`src/rtl/fwd_hazard_unit_if.sv`:
```
// Bus between the EX stage, the forwarding network and the hazard unit.
// The master side is the pipeline; the slave side is fwd_hazard_unit.
interface fwd_hazard_unit_if #(
  parameter int DATA_W  = 32,
  parameter int REG_AW  = 5,
  parameter int NSRC    = 2,
  parameter int NFWD    = 2,
  parameter int MAXPEND = 4
);
  localparam int CW = $clog2(MAXPEND + 1);

  logic [NSRC*REG_AW-1:0] ex_src;
  logic [NSRC*DATA_W-1:0] ex_rdat;
  logic                   ex_hold;
  logic [NFWD-1:0]        fwd_wen;
  logic [NFWD*REG_AW-1:0] fwd_dest;
  logic [NFWD*DATA_W-1:0] fwd_data;
  logic [NFWD-1:0]        fwd_rdy;
  logic                   lo_issue;
  logic [REG_AW-1:0]      lo_dest;
  logic                   lo_done;
  logic [REG_AW-1:0]      lo_done_dest;
  logic [NSRC*DATA_W-1:0] ex_opnd;
  logic [NSRC-1:0]        fwd_hit;
  logic                   hz_stall;
  logic                   lo_ready;
  logic [CW-1:0]          pend_cnt;

  modport master (
    output ex_src, ex_rdat, ex_hold, fwd_wen, fwd_dest, fwd_data, fwd_rdy,
    output lo_issue, lo_dest, lo_done, lo_done_dest,
    input  ex_opnd, fwd_hit, hz_stall, lo_ready, pend_cnt
  );

  modport slave (
    input  ex_src, ex_rdat, ex_hold, fwd_wen, fwd_dest, fwd_data, fwd_rdy,
    input  lo_issue, lo_dest, lo_done, lo_done_dest,
    output ex_opnd, fwd_hit, hz_stall, lo_ready, pend_cnt
  );
endinterface

```
`src/rtl/fwd_hazard_unit.sv`:
```
// Operand forwarding with youngest-first priority, load-use and long-latency
// scoreboard stalls, and per-source hold registers that survive stall cycles.
module fwd_hazard_unit #(
  parameter int DATA_W  = 32,
  parameter int REG_AW  = 5,
  parameter int NSRC    = 2,
  parameter int NFWD    = 2,
  parameter int MAXPEND = 4
) (
  input  logic             CLK,
  input  logic             RST,
  fwd_hazard_unit_if.slave bus
);
  localparam int CW   = $clog2(MAXPEND + 1);
  localparam int NREG = 1 << REG_AW;

  logic [NREG-1:0]   r_pend;
  logic [CW-1:0]     r_pend_cnt;
  logic [NSRC-1:0]   r_hold_vld;
  logic [DATA_W-1:0] r_hold_data [NSRC];

  logic [REG_AW-1:0] w_src [NSRC];
  logic [DATA_W-1:0] w_sel [NSRC];
  logic [NSRC-1:0]   w_match;
  logic [NSRC-1:0]   w_rdy;
  logic [NSRC-1:0]   w_pend_hit;
  logic              w_stall;
  logic              w_stalled;
  logic              w_lo_ready;
  logic              w_issue;
  logic              w_done;

  for (genvar k = 0; k < NSRC; k++) begin : g_src
    assign w_src[k] = bus.ex_src[k*REG_AW +: REG_AW];
  end

  // Scan oldest to youngest so the youngest matching stage is the one kept.
  always_comb begin
    for (int k = 0; k < NSRC; k++) begin
      w_match[k]    = 1'b0;
      w_rdy[k]      = 1'b0;
      w_sel[k]      = '0;
      w_pend_hit[k] = 1'b0;
      for (int j = NFWD - 1; j >= 0; j--) begin
        if (bus.fwd_wen[j] && (bus.fwd_dest[j*REG_AW +: REG_AW] != '0) &&
            (bus.fwd_dest[j*REG_AW +: REG_AW] == w_src[k])) begin
          w_match[k] = 1'b1;
          w_rdy[k]   = bus.fwd_rdy[j];
          w_sel[k]   = bus.fwd_data[j*DATA_W +: DATA_W];
        end
      end
      w_pend_hit[k] = (w_src[k] != '0) && r_pend[w_src[k]];
    end
  end

  always_comb begin
    w_stall = 1'b0;
    for (int k = 0; k < NSRC; k++) begin
      if ((w_match[k] && !w_rdy[k]) || w_pend_hit[k]) begin
        w_stall = 1'b1;
      end
    end
  end

  assign w_stalled = w_stall || bus.ex_hold;

  always_comb begin
    bus.ex_opnd = '0;
    bus.fwd_hit = '0;
    for (int k = 0; k < NSRC; k++) begin
      if (w_match[k]) begin
        bus.ex_opnd[k*DATA_W +: DATA_W] = w_sel[k];
        bus.fwd_hit[k]                  = 1'b1;
      end else if (r_hold_vld[k] && (w_src[k] != '0)) begin
        bus.ex_opnd[k*DATA_W +: DATA_W] = r_hold_data[k];
        bus.fwd_hit[k]                  = 1'b1;
      end else begin
        bus.ex_opnd[k*DATA_W +: DATA_W] = bus.ex_rdat[k*DATA_W +: DATA_W];
      end
    end
  end

  // A completion in the same cycle frees both a counter slot and a busy dest.
  assign w_lo_ready = ((r_pend_cnt < CW'(MAXPEND)) || bus.lo_done) &&
                      (!r_pend[bus.lo_dest] ||
                       (bus.lo_done && (bus.lo_done_dest == bus.lo_dest))) &&
                      (bus.lo_dest != '0);
  assign w_issue    = bus.lo_issue && w_lo_ready;
  assign w_done     = bus.lo_done && r_pend[bus.lo_done_dest];

  assign bus.hz_stall = w_stall;
  assign bus.lo_ready = w_lo_ready;
  assign bus.pend_cnt = r_pend_cnt;

  // Set is applied after clear so a same-register issue/done leaves it pending.
  always_ff @(posedge CLK or posedge RST) begin
    if (RST) begin
      r_pend     <= '0;
      r_pend_cnt <= '0;
    end else begin
      if (w_done) begin
        r_pend[bus.lo_done_dest] <= 1'b0;
      end
      if (w_issue) begin
        r_pend[bus.lo_dest] <= 1'b1;
      end
      if (w_issue && !w_done) begin
        r_pend_cnt <= r_pend_cnt + CW'(1);
      end else if (!w_issue && w_done) begin
        r_pend_cnt <= r_pend_cnt - CW'(1);
      end
    end
  end

  always_ff @(posedge CLK or posedge RST) begin
    if (RST) begin
      r_hold_vld <= '0;
      for (int k = 0; k < NSRC; k++) begin
        r_hold_data[k] <= '0;
      end
    end else begin
      for (int k = 0; k < NSRC; k++) begin
        if (!w_stalled) begin
          r_hold_vld[k] <= 1'b0;
        end else if (w_match[k] && w_rdy[k]) begin
          r_hold_vld[k]  <= 1'b1;
          r_hold_data[k] <= w_sel[k];
        end
      end
    end
  end

endmodule

```
`src/flat_wrapper.sv`:
```
// flat-port wrapper written by rule: the top's interface ports become plain ports
module fwd_hazard_unit_flat 
#(
  parameter int DATA_W  = 32,
  parameter int REG_AW  = 5,
  parameter int NSRC    = 2,
  parameter int NFWD    = 2,
  parameter int MAXPEND = 4
)
  (CLK, RST, bus_ex_src, bus_ex_rdat, bus_ex_hold, bus_fwd_wen, bus_fwd_dest, bus_fwd_data, bus_fwd_rdy, bus_lo_issue, bus_lo_dest, bus_lo_done, bus_lo_done_dest, bus_ex_opnd, bus_fwd_hit, bus_hz_stall, bus_lo_ready, bus_pend_cnt);
  fwd_hazard_unit_if #(.DATA_W(DATA_W), .REG_AW(REG_AW), .NSRC(NSRC), .NFWD(NFWD), .MAXPEND(MAXPEND)) bus_i ();
  input  logic CLK;
  input  logic RST;
  input wire logic [$bits(bus_i.ex_src)-1:0] bus_ex_src;
  input wire logic [$bits(bus_i.ex_rdat)-1:0] bus_ex_rdat;
  input wire logic [$bits(bus_i.ex_hold)-1:0] bus_ex_hold;
  input wire logic [$bits(bus_i.fwd_wen)-1:0] bus_fwd_wen;
  input wire logic [$bits(bus_i.fwd_dest)-1:0] bus_fwd_dest;
  input wire logic [$bits(bus_i.fwd_data)-1:0] bus_fwd_data;
  input wire logic [$bits(bus_i.fwd_rdy)-1:0] bus_fwd_rdy;
  input wire logic [$bits(bus_i.lo_issue)-1:0] bus_lo_issue;
  input wire logic [$bits(bus_i.lo_dest)-1:0] bus_lo_dest;
  input wire logic [$bits(bus_i.lo_done)-1:0] bus_lo_done;
  input wire logic [$bits(bus_i.lo_done_dest)-1:0] bus_lo_done_dest;
  output wire logic [$bits(bus_i.ex_opnd)-1:0] bus_ex_opnd;
  output wire logic [$bits(bus_i.fwd_hit)-1:0] bus_fwd_hit;
  output wire logic [$bits(bus_i.hz_stall)-1:0] bus_hz_stall;
  output wire logic [$bits(bus_i.lo_ready)-1:0] bus_lo_ready;
  output wire logic [$bits(bus_i.pend_cnt)-1:0] bus_pend_cnt;
  assign bus_i.ex_src = bus_ex_src;
  assign bus_i.ex_rdat = bus_ex_rdat;
  assign bus_i.ex_hold = bus_ex_hold;
  assign bus_i.fwd_wen = bus_fwd_wen;
  assign bus_i.fwd_dest = bus_fwd_dest;
  assign bus_i.fwd_data = bus_fwd_data;
  assign bus_i.fwd_rdy = bus_fwd_rdy;
  assign bus_i.lo_issue = bus_lo_issue;
  assign bus_i.lo_dest = bus_lo_dest;
  assign bus_i.lo_done = bus_lo_done;
  assign bus_i.lo_done_dest = bus_lo_done_dest;
  assign bus_ex_opnd = bus_i.ex_opnd;
  assign bus_fwd_hit = bus_i.fwd_hit;
  assign bus_hz_stall = bus_i.hz_stall;
  assign bus_lo_ready = bus_i.lo_ready;
  assign bus_pend_cnt = bus_i.pend_cnt;
  fwd_hazard_unit #(.DATA_W(DATA_W), .REG_AW(REG_AW), .NSRC(NSRC), .NFWD(NFWD), .MAXPEND(MAXPEND)) u_core (.CLK(CLK), .RST(RST), .bus(bus_i));
endmodule
```
`config.mk`:
```
export PLATFORM = ihp-sg13g2
export DESIGN_NAME = fwd_hazard_unit_flat
export DESIGN_NICKNAME = d
export VERILOG_FILES = /design/src/rtl/fwd_hazard_unit_if.sv /design/src/rtl/fwd_hazard_unit.sv /design/src/flat_wrapper.sv
export SDC_FILE = /design/constraint.sdc
export NUM_CORES = 1
export LEC_CHECK = 0
export ABC_AREA = 1
export BUFFER_PORTS_ARGS = -buffer_cell sg13g2_buf_1
export CAP_MARGIN = 30
export CORE_MARGIN = 30
export CORE_UTILIZATION = 55
export CTS_BUF_LIST = sg13g2_buf_16
export CTS_CLUSTER_SIZE = 6
export DETAILED_ROUTE_END_ITERATION = 12
export GPL_TIMING_DRIVEN = 0
export HOLD_SLACK_MARGIN = 0.05
export PLACE_DENSITY_LB_ADDON = 0.15
export SLEW_MARGIN = 25
export SYNTH_ARGS = -nofsm -noshare
export SYNTH_HDL_FRONTEND = slang
export SYNTH_SLANG_ARGS = --single-unit
```
`constraint.sdc`:
```
create_clock -name CLK -period 5.05 [get_ports CLK]
set_input_delay 0.7575 -clock CLK [delete_from_list [all_inputs] [get_ports CLK]]
set_output_delay 0.7575 -clock CLK [all_outputs]
set_load 0.02 [all_outputs]
```
==> results of run 1 <==
==> stage by stage <==
| step | util [%] | power, mW | hold slack, ns | std cells | setup slack (ns) |
|---|---|---|---|---|---|
| finish | 67.4 | 2.85 | 0.283 | 1605 | 1.39 |
| detailed placement | 64.5 | 2.10 | 0.277 | 1577 | 1.43 |
| floorplan | - | 1.83 | 0.265 | 1257 | 2.35 |
| global placement | 61.9 | 2.06 | 0.274 | 1480 | 1.54 |
| CTS | 67.4 | 2.84 | 0.285 | 1605 | 1.42 |
| global route | 67.4 | 2.95 | 0.293 | 1605 | 1.21 |
==> cell type report <==
type / instances / area, um2
repair buffers: 320 / 2320
flip-flops and latches: 101 / 4950
inverters: 108 / 606
plain buffers: 102 / 1190
clock inverters: 11 / 59.9
fillers: 1469 / 9130
multi-input cells: 946 / 8990
clock buffers: 17 / 771
==> kinds of logic after synthesis <==
| kind of cell | share of synthesized area (%) |
|---|---|
| compound gates | 19.1 |
| xor+xnor | 2.03 |
| buf+inv | 11.4 |
| flops | 31.4 |
| mux | 4.84 |
| simple gates | 31.2 |
==> sequential cells by signal, summed over array words and instances (netlist names) <==
name	flops
u_core.r_hold_data	64
u_core.r_pend	32
u_core.bus.pend_cnt	3
u_core.r_hold_vld	2
==> worst max-delay path: cells and delay by family <==
kind / cells / cell delay, ns
compound gates: 1 / 0.05
xor+xnor: 1 / 0.12
buf+inv: 10 / 1.51
simple gates: 5 / 0.43
==> power by group <==
part | internal, mW | switching [mW] | total [mW]
clock network | 0.492 | 0.255 | 0.748
registers | 1.27 | 0.0886 | 1.35
logic | 0.314 | 0.432 | 0.746
total | 2.07 | 0.775 | 2.85
==> final timing paths <==
kind                                                    start                                 end  slack (ns)  depth (start not counted)
max                                             bus_ex_src[9]                     bus_ex_opnd[61]        1.39                         17
max reg2reg                       u_core.r_pend[31]$_DFF_PP0_  u_core.r_hold_data[32]$_DFFE_PP0P_        2.98                         17
min in group asynchronous                                 RST  u_core.r_hold_data[35]$_DFFE_PP0P_        1.12                          4
min                        u_core.r_hold_data[26]$_DFFE_PP0P_  u_core.r_hold_data[26]$_DFFE_PP0P_        0.28                          2
min reg2reg                u_core.r_hold_data[26]$_DFFE_PP0P_  u_core.r_hold_data[26]$_DFFE_PP0P_        0.28                          2
max in group asynchronous                                 RST   u_core.r_hold_data[0]$_DFFE_PP0P_        3.32                          6
==> cells in the mapped netlist, drive strengths merged, types with 3 or more instances <==
library cell  count  area, um2
a21o             42        533
a22oi            17        184
a21oi           105        953
mux2             42        762
dfrbpq          101       4950
buf             102       1190
xnor2            11        160
nand4             3       32.7
nor2             52        388
nand2b            5       45.4
nor3             49        503
inv             108        606
nand3           150       1360
xor2             11        160
nor2b            35        321
o21ai           145       1320
nand2           276       2240
==> metal layers <==
layer,global-route usage (%),vias up
Metal1,-,4964
Metal3,22.1,501
Metal5,0,-
Metal4,0.487,19
Metal2,27.0,4648
==> impl_metrics.csv, run 1 <==
group,metric,value,unit
drt,detailroute.wirelength.metal3,25.2,mm
setup_path,worstPathRequired,4.29,ns
placed_design,placedInstanceArea,0.0181,mm2
clock_network,post-cts-setup-buffers,0,
sta,worst_clock_skew,0.00748,ns
grt,first_global_vias,9988,
status,failed_checks,"max-fanout violations",
sta,worst_slew_pin_slew,0.508,ns
drt,initial_drt_markers,825,
clock_network,cts_htree_levels,4,
die,dieWidth,229,um
placed_design,last_weighted_congestion_value_of_the_routability_driven_placer,0.607,
die,tapcell.inserted,0,
setup_path,crit_path_frequent_cell,"sg13g2_buf_1",
die,die_height,229,um
sta,timing.final.crit_period,3.66,ns
grt,grt_max_degree,17,
setup_path,path_class,"input pin to primary output",
hold_path,worstHoldPathType,"flop to flop",
logic_synthesis,yosys_warnings,1,
drt,metal4WireLength,3.15,mm
drt,final_antenna_net_count,0,
grt,global_route.overflow_total,0,
sta,min_period_over_period,72.4,%
drt,viasPerCell,6.31,
sta,final_max_slew_viol_count,0,
setup_path,slowest_stage,"sg13g2_buf_1",
logic_synthesis,netlist-cell-type-count,29,
logic_synthesis,synth_seq_cells,101,
clock_network,library_cell_used_as_clock_root_buffer,"sg13g2_buf_16",
logic_synthesis,netlist_area_pre_place,0.0157,mm2
finish,area_growth_syn_to_layout,20.0,%
sta,setup_viol_count_final,0,
pwr,p_leak,674,nW
die,initial_core_util,56.2,%
setup_path,worstSetupEndpointType,"primary output",
die,standard_cell_rows,44,
placed_design,port_buffers,223,
pwr,irDropWorstVdd,2.93,mV
finish,final_area,0.0189,mm2
pwr,power_density,151,mW/mm2
grt,global_route.usage.total,12.3,%
logic_synthesis,yosysSeqAreaShare,31.4,%
clock_network,tritoncts,"built",
sta,worst_slew_margin_rel,79.8,%
grt,grt_first_pass_wirelength,72.2,mm
clock_network,cts-buffers-inserted,17,
clock_network,path_clk_slew,0.03,ns
logic_synthesis,syn-num-nets,1424,
sta,setup-tns-final,0,ns
finish,final_common_cell,"sg13g2_buf_1",
drt,detailedRoute.firstPassIterationCount,5,
drt,post-route-drc-count,0,
grt,antenna_found_initial,0,
clock_network,ctsLongestPathBuffers,2,
setup_path,crit_fanout,8,
sta,fmax,0.274,GHz
logic_synthesis,synthCells,1257,
setup_path,critical_path.startpoint_type,"input pin",
setup_path,worst_path_cell_trace,"buf_1, xnor2_1, nand3_1, nor2b_2, nand2_2, buf_8, buf_1, nand2_2, buf_8, buf_1, buf_1, buf_1, buf_1, buf_1, nand2_1, o21ai_1, buf_1",
logic_synthesis,synth_ff_type,"sg13g2_dfrbpq_1",
finish,mostFrequentLayoutCells,"sg13g2_buf_1 (366), sg13g2_nand2_1 (212), sg13g2_nand3_1 (150)",
drt,dr_total_vias,10100,
drt,route.detailed.wl_per_inst,31.1,um
logic_synthesis,avgSynthCellArea,12.5,um2
clock_network,clk_latency,0.22,ns
flow_run,max-cap-violations,0,
clock_network,cts_hold_buffers,0,
finish,fin_nets,1763,
setup_path,timing.critical_path.slowest_cell_delay,0.21,ns
status,outcome,"finished with violations",
drt,route.final.wire_length,50.0,mm
sta,rsz0062_at_grt,"false",
drt,maxUsedRoutingLayer,"Metal5",
setup_path,arrival,2.90,ns
sta,timing.final.hold_violations,0,
finish,num_antenna_cells,0,
placed_design,detailed_place_hpwl,41.8,mm
finish,drive_gt1_share,9.78,%
sta,fanout_violations,1,
clock_network,clock-sinks,101,
clock_network,post_cts_resized,0,
die,core_region_area,0.0280,mm2
die,top_ports,238,
drt,route.layer.metal2.wl,21.5,mm
die,die_area,0.0525,mm2
(Power assumes the default switching activity.)
==> run 2, diff against run 1 <==
--- a/config.mk
+++ b/config.mk
@@ -5,7 +5,7 @@
 export SDC_FILE = /design/constraint.sdc
 export NUM_CORES = 1
 export LEC_CHECK = 0
-export ABC_AREA = 1
+export ABC_AREA = 0
 export BUFFER_PORTS_ARGS = -buffer_cell sg13g2_buf_1
 export CAP_MARGIN = 30
 export CORE_MARGIN = 30
==> constraint.sdc (replaced) <==
create_clock -name CLK -period 3.4 [get_ports CLK]
set_input_delay 0.51 -clock CLK [delete_from_list [all_inputs] [get_ports CLK]]
set_output_delay 0.51 -clock CLK [all_outputs]
set_load 0.02 [all_outputs]
==> run 2 against run 1 <==
The flow still finishes with violations (max-fanout violations). Via count fell by 17%. Register-to-register slack got worse by 1.6 ns. Sequential share of layout area rose by 1.3 points. Critical path type unchanged. Largest cell class unchanged. Highest routed layer unchanged.
==> impl_metrics.csv, run 2 <==
group,metric,value,unit
finish,top_register,"u_core.r_hold_data",
setup_path,crit_path_frequent_cell,"sg13g2_buf_1",
finish,drive_gt1_share,5.34,%
logic_synthesis,synthCells,941,
die,top_ports,238,
clock_network,tritoncts,"built",
setup_path,arrival,2.54,ns
finish,final_area,0.0180,mm2
die,die_area,0.0506,mm2
clock_network,cts-buffers-inserted,17,
grt,grt_max_degree,17,
pwr,cellInternalPower,3.35,mW
logic_synthesis,avgSynthCellArea,15.9,um2
logic_synthesis,netlist_top_cells_count,"sg13g2_mux2_1 (176), sg13g2_o21ai_1 (176), sg13g2_dfrbpq_1 (101), sg13g2_nand2_1 (87), sg13g2_nor2_1 (55)",
sta,fanout_violations,1,
clock_network,cts_hold_buffers,0,
hold_path,timing.hold.worst.start,"u_core.bus.pend_cnt[2]$_DFFE_PP0P_",
logic_synthesis,yosys_warnings,1,
pwr,p_comb_share,22.3,%
setup_path,slowest_stage,"sg13g2_buf_1",
grt,grt_first_pass_wirelength,64.0,mm
logic_synthesis,yosysSeqAreaShare,33.1,%
finish,fin_nets,1432,
pwr,seq_power_share,52.4,%
placed_design,detailed_place_hpwl,36.4,mm
sta,worst_slew_pin_slew,0.357,ns
pwr,total_power,4.38,mW
drt,viasPerCell,6.61,
clock_network,library_cell_used_as_clock_root_buffer,"sg13g2_buf_16",
sta,setup-tns-final,0,ns
pwr,power.switching_fraction,23.6,%
pwr,p_leak,655,nW
finish,num_antenna_cells,0,
drt,route.detailed.wl_per_inst,34.7,um
finish,final_common_cell,"sg13g2_buf_1",
pwr,power_density,243,mW/mm2
setup_path,worst-r2r-setup-slack,1.40,ns
status,outcome,"finished with violations",
setup_path,reg2reg_from,"u_core.r_pend[26]$_DFF_PP0_",
sta,timing.final.hold_violations,0,
logic_synthesis,synth.area.top_cells,"sg13g2_dfrbpq_1 (33%), sg13g2_mux2_1 (21%), sg13g2_o21ai_1 (11%)",
finish,largest_register_ff_count,64,
status,failed_checks,"max-fanout violations",
logic_synthesis,netlist-cell-type-count,39,
drt,dr_total_vias,8427,
setup_path,crit-reg2reg-capture,"u_core.r_hold_data[4]$_DFFE_PP0P_",
clock_network,ctsLongestPathBuffers,2,
clock_network,clock-sinks,101,
die,dieWidth,225,um
die,die_height,225,um
die,core_region_area,0.0268,mm2
setup_path,worstPathRequired,2.89,ns
setup_path,worst_path_cell_trace,"buf_8, buf_1, xor2_1, nor2_1, and4_1, buf_8, buf_8, buf_1, buf_8, buf_1, buf_1, buf_1, o21ai_1, buf_1",
drt,post-route-drc-count,0,
logic_synthesis,synth_seq_cells,101,
placed_design,placedInstanceArea,0.0172,mm2
setup_path,worstSetupEndpointType,"primary output",
logic_synthesis,netlist_area_pre_place,0.0150,mm2
flow_run,max-cap-violations,0,
clock_network,path_clk_slew,0.03,ns
setup_path,critical_path.startpoint_type,"input pin",
finish,utilization_after_layout,67.3,%
hold_path,worst_hold_path.endpoint,"u_core.bus.pend_cnt[2]$_DFFE_PP0P_",
clock_network,clk_latency,0.22,ns
die,tapcell.inserted,0,
drt,route.final.wire_length,44.2,mm
logic_synthesis,syn-num-nets,1108,
grt,global_route.usage.total,11.2,%
grt,global_route.overflow_total,0,
grt,antenna_found_initial,0,
hold_path,worstHoldPathType,"flop to flop",
sta,setup_viol_count_final,0,
clock_network,post_cts_resized,0,
pwr,pwr-share-clk,25.3,%
die,standard_cell_rows,43,
setup_path,crit_fanout,8,
die,initial_core_util,55.9,%
hold_path,whs_path_depth,1,
sta,timing.final.crit_period,3.05,ns
sta,worst_slew_margin_rel,85.8,%
sta,fmax,0.327,GHz
pwr,irDropWorstVdd,3.80,mV
sta,final_max_slew_viol_count,0,
setup_path,timing.critical_path.slowest_cell_delay,0.23,ns
sta,rsz0062_at_grt,"false",
finish,area_growth_syn_to_layout,20.3,%
grt,first_global_vias,8459,
placed_design,port_buffers,227,
drt,initial_drt_markers,462,
clock_network,cts_htree_levels,4,
drt,final_antenna_net_count,0,
pwr,switchingPower,1.03,mW
logic_synthesis,netlist.top_cell.by_area,"sg13g2_dfrbpq_1",
logic_synthesis,synth_ff_type,"sg13g2_dfrbpq_1",
placed_design,last_weighted_congestion_value_of_the_routability_driven_placer,0.614,
sta,min_period_over_period,89.8,%
sta,worst_clock_skew,0.00620,ns
setup_path,path_class,"input pin to primary output",
finish,mostFrequentLayoutCells,"sg13g2_buf_1 (346), sg13g2_mux2_1 (176), sg13g2_o21ai_1 (176)",
setup_path,worstRegToRegCells,10,
logic_synthesis,synth_top_cell_area_share,33.1,%
clock_network,post-cts-setup-buffers,0,
drt,detailedRoute.firstPassIterationCount,4,
run 2: critical path, delay by kind of cell:
kind / cells / cell delay [ns]
AOI/OAI and AO/OA: 1 / 0.12
buffers and inverters: 10 / 1.50
xor gates and xnor gates: 1 / 0.14
and+or+nand+nor: 2 / 0.28
run 2: stage by stage:
stage / hold WS (ns) / cells / worst slack [ns]
after global routing: 0.311 / 1274 / 0.201
after floorplan: 0.270 / 941 / 0.944
after CTS: 0.292 / 1274 / 0.367
after detailed placement: 0.285 / 1246 / 0.378
final: 0.291 / 1274 / 0.346
after global placement: 0.283 / 1168 / 0.0818
run 2: logic make-up after synthesis:
logic type | Yosys count | synth area share (%)
simple gates | 237 | 13.4
buf+inv | 131 | 9.29
flops | 101 | 33.1
xor+xnor | 28 | 2.72
mux | 194 | 25.8
compound gates | 250 | 15.7
run 2: how the worst max path moves through the flow:
| stage | slack, ns | end | depth (start not counted) | start |
|---|---|---|---|---|
| floorplan | 0.94 | u_core.bus.pend_cnt[0]$_DFFE_PP0P_ | 1 | RST |
| global placement | 0.08 | u_core.r_hold_data[60]$_DFFE_PP0P_ | 2 | RST |
| detailed placement | 0.38 | bus_ex_opnd[9] | 13 | bus_ex_src[2] |
| CTS | 0.37 | bus_ex_opnd[6] | 13 | bus_ex_src[2] |
| global route | 0.20 | bus_ex_opnd[10] | 13 | bus_ex_src[2] |
| finish | 0.35 | bus_ex_opnd[33] | 14 | bus_ex_src[7] |
run 2: power groups by stage:
stage          clock [mW]  combinational [mW]  sequential (mW)
6_report             1.11               0.976             2.30
4_1_cts              1.11               0.972             2.29
3_3_place_gp            0               0.933             2.31
3_5_place_dp            0               0.962             2.31
2_1_floorplan           0               0.698             2.25
5_1_grt              1.15                1.06             2.33
run 2: layout make-up:
cell class / instances / area (um2)
Fill cell: 1363 / 8750
Multi-Input combinational cell: 709 / 8620
Sequential cell: 101 / 4950
Timing Repair Buffer: 305 / 2210
Buffer: 82 / 1120
Clock buffer: 17 / 771
Inverter: 49 / 267
Clock inverter: 11 / 59.9
run 2: routing by layer:
layer   GRT usage, %  routed length (um)  vias to the layer above  share of wire (%)
Metal1             -                   -                     4080                  -
Metal2          25.8               20700                     4013                 47
Metal3          19.0               21100                      330                 48
Metal4         0.654                2320                        4                5.3
Metal5             0                  16                        -              0.036
==> run 3, diff against run 2 <==
--- a/config.mk
+++ b/config.mk
@@ -9,7 +9,7 @@
 export BUFFER_PORTS_ARGS = -buffer_cell sg13g2_buf_1
 export CAP_MARGIN = 30
 export CORE_MARGIN = 30
-export CORE_UTILIZATION = 55
+export CORE_UTILIZATION = 50
 export CTS_BUF_LIST = sg13g2_buf_16
 export CTS_CLUSTER_SIZE = 6
 export DETAILED_ROUTE_END_ITERATION = 12
==> constraint.sdc (replaced) <==
create_clock -name CLK -period 2.7 [get_ports CLK]
set_input_delay 0.405 -clock CLK [delete_from_list [all_inputs] [get_ports CLK]]
set_output_delay 0.405 -clock CLK [all_outputs]
set_load 0.02 [all_outputs]
==> run 3 against run 2 <==
Sequential power increased by 26%. Hold slack improved by 0.0056 ns. Clock power increased by 26%. Sequential share of layout area decreased by 0.091 points. Combinational power increased by 27%. Global-route usage decreased by 0.35 points. The run still ends with max-fanout violations unresolved. Routed wire length increased by 2.9%. Count of clock-buffer cells in the layout unchanged. Core utilization decreased by 5.7 points. Register-to-register slack got worse by 0.74 ns.
==> impl_metrics.csv, run 3 (synthesis results as in run 2) <==
group,metric,value,unit
status,outcome,"finished with violations",
status,failed_checks,"max-fanout violations",
finish,fin_nets,1433,
clock_network,tritoncts,"built",
hold_path,whs_path_depth,1,
placed_design,last_weighted_congestion_value_of_the_routability_driven_placer,0.606,
die,dieWidth,233,um
sta,fmax,0.389,GHz
sta,worst_slew_margin_rel,86.0,%
finish,top_register,"u_core.r_hold_data",
hold_path,worstHoldPathType,"flop to flop",
sta,min_period_over_period,95.2,%
pwr,power_density,307,mW/mm2
pwr,p_leak,812,nW
grt,grt_first_pass_wirelength,65.4,mm
grt,global_route.usage.total,10.8,%
clock_network,ctsLongestPathBuffers,2,
pwr,irDropWorstVdd,14.7,mV
grt,global_route.overflow_total,0,
setup_path,crit_fanout,8,
sta,timing.final.crit_period,2.57,ns
grt,first_global_vias,8458,
sta,timing.final.hold_violations,0,
drt,detailedRoute.firstPassIterationCount,5,
sta,setup_viol_count_final,0,
setup_path,slowest_stage,"sg13g2_and4_1",
flow_run,max-cap-violations,0,
sta,final_max_slew_viol_count,0,
finish,mostFrequentLayoutCells,"sg13g2_buf_1 (327), sg13g2_mux2_1 (176), sg13g2_o21ai_1 (176)",
finish,area_growth_syn_to_layout,20.7,%
finish,final_common_cell,"sg13g2_buf_1",
placed_design,detailed_place_hpwl,37.2,mm
drt,viasPerCell,6.58,
setup_path,worstSetupEndpointType,"primary output",
die,core_region_area,0.0293,mm2
grt,antenna_found_initial,0,
setup_path,path_class,"input pin to primary output",
die,die_height,233,um
clock_network,clk_latency,0.22,ns
die,standard_cell_rows,45,
sta,rsz0062_at_grt,"false",
finish,drive_gt1_share,6.90,%
clock_network,path_clk_slew,0.03,ns
setup_path,critical_path.startpoint_type,"input pin",
sta,fanout_violations,1,
setup_path,worstPathRequired,2.30,ns
die,tapcell.inserted,0,
drt,post-route-drc-count,0,
die,die_area,0.0543,mm2
setup_path,timing.critical_path.slowest_cell_delay,0.18,ns
clock_network,clock-sinks,101,
drt,route.final.wire_length,45.4,mm
drt,final_antenna_net_count,0,
clock_network,library_cell_used_as_clock_root_buffer,"sg13g2_buf_16",
setup_path,worstRegToRegCells,10,
finish,filler_cell_count,1586,
sta,worst_slew_pin_slew,0.350,ns
setup_path,worst_path_cell_trace,"buf_8, buf_2, xor2_1, nor2_1, and4_1, buf_8, buf_8, buf_2, nand2b_1, buf_1, buf_1, buf_4, mux2_1, buf_1",
sta,worst_clock_skew,0.00399,ns
setup_path,arrival,2.16,ns
clock_network,cts_hold_buffers,0,
die,top_ports,238,
grt,grt_max_degree,17,
drt,initial_drt_markers,576,
clock_network,cts-buffers-inserted,17,
drt,route.detailed.wl_per_inst,35.6,um
finish,largest_register_ff_count,64,
sta,hold-worst-slack,0.296,ns
finish,num_antenna_cells,0,
drt,dr_total_vias,8384,
finish,utilization_after_layout,61.6,%
placed_design,port_buffers,227,
clock_network,cts_htree_levels,4,
die,initial_core_util,51.0,%
[run 3: changes by cell type in the layout (fill, tap and decap cells not counted)]
cell and change:
sg13g2_buf_1 -19, sg13g2_buf_2 +17, sg13g2_buf_4 +3
[run 3: worst paths after layout]
| check | from | end | slack (ns) |
|---|---|---|---|
| worst max register to register | u_core.r_pend[26]$_DFF_PP0_ | u_core.r_hold_data[0]$_DFFE_PP0P_ | 0.66 |
| worst min-delay path | u_core.bus.pend_cnt[2]$_DFFE_PP0P_ | u_core.bus.pend_cnt[2]$_DFFE_PP0P_ | 0.30 |
| min in group asynchronous | RST | u_core.r_hold_data[61]$_DFFE_PP0P_ | 0.65 |
| max in group asynchronous | RST | u_core.r_hold_data[17]$_DFFE_PP0P_ | 1.38 |
| worst min register to register | u_core.bus.pend_cnt[2]$_DFFE_PP0P_ | u_core.bus.pend_cnt[2]$_DFFE_PP0P_ | 0.30 |
| worst max-delay path | bus_ex_src[7] | bus_ex_opnd[62] | 0.13 |
[run 3: metal layers]
layer | wire (um) | track usage, %
Metal3 | 21700 | 18.4
Metal2 | 21100 | 25.4
Metal5 | 251 | 0.140
Metal4 | 2390 | 0.216
[run 3: area by class of cell]
| cell class | instances | area [um2] | area share (%) |
|---|---|---|---|
| multi-input cells | 709 | 8620 | 47.7 |
| flip-flops and latches | 101 | 4950 | 27.4 |
| repair buffers | 306 | 2270 | 12.6 |
| plain buffers | 82 | 1120 | 6.23 |
| clock buffers | 17 | 771 | 4.27 |
| inverters | 49 | 267 | 1.48 |
| clock inverters | 11 | 59.9 | 0.331 |
[run 3: critical path, delay by kind of cell]
kind / cells / cell delay [ns]
xor+xnor: 1 / 0.11
buf+inv: 9 / 1.08
mux: 1 / 0.18
simple gates: 3 / 0.36
[run 3: stage by stage]
stage                     area (um2)  total power, mW  setup TNS, ns  setup WS (ns)  std cells
after global routing           18100             5.74              0         0.0128       1275
after global placement         16600             4.09         -53.08         -0.559       1168
after CTS                      18000             5.54              0        0.00485       1275
after detailed placement       17200             4.13          -7.05         -0.174       1247
final                          18100             5.54              0          0.130       1275
after floorplan                15000             3.71              0          0.349        941
[run 3: timing repair]
| action | CTS | global route |
|---|---|---|
| gates cloned | 0 | 0 |
| resized for setup | 10 | 13 |
| setup endpoints to repair | 53 | 55 |
| setup buffers | 0 | 0 |
[run 3: power breakdown]
part / internal, mW / switching, mW
Clock: 0.921 / 0.481
Sequential: 2.65 / 0.245
Combinational: 0.650 / 0.591
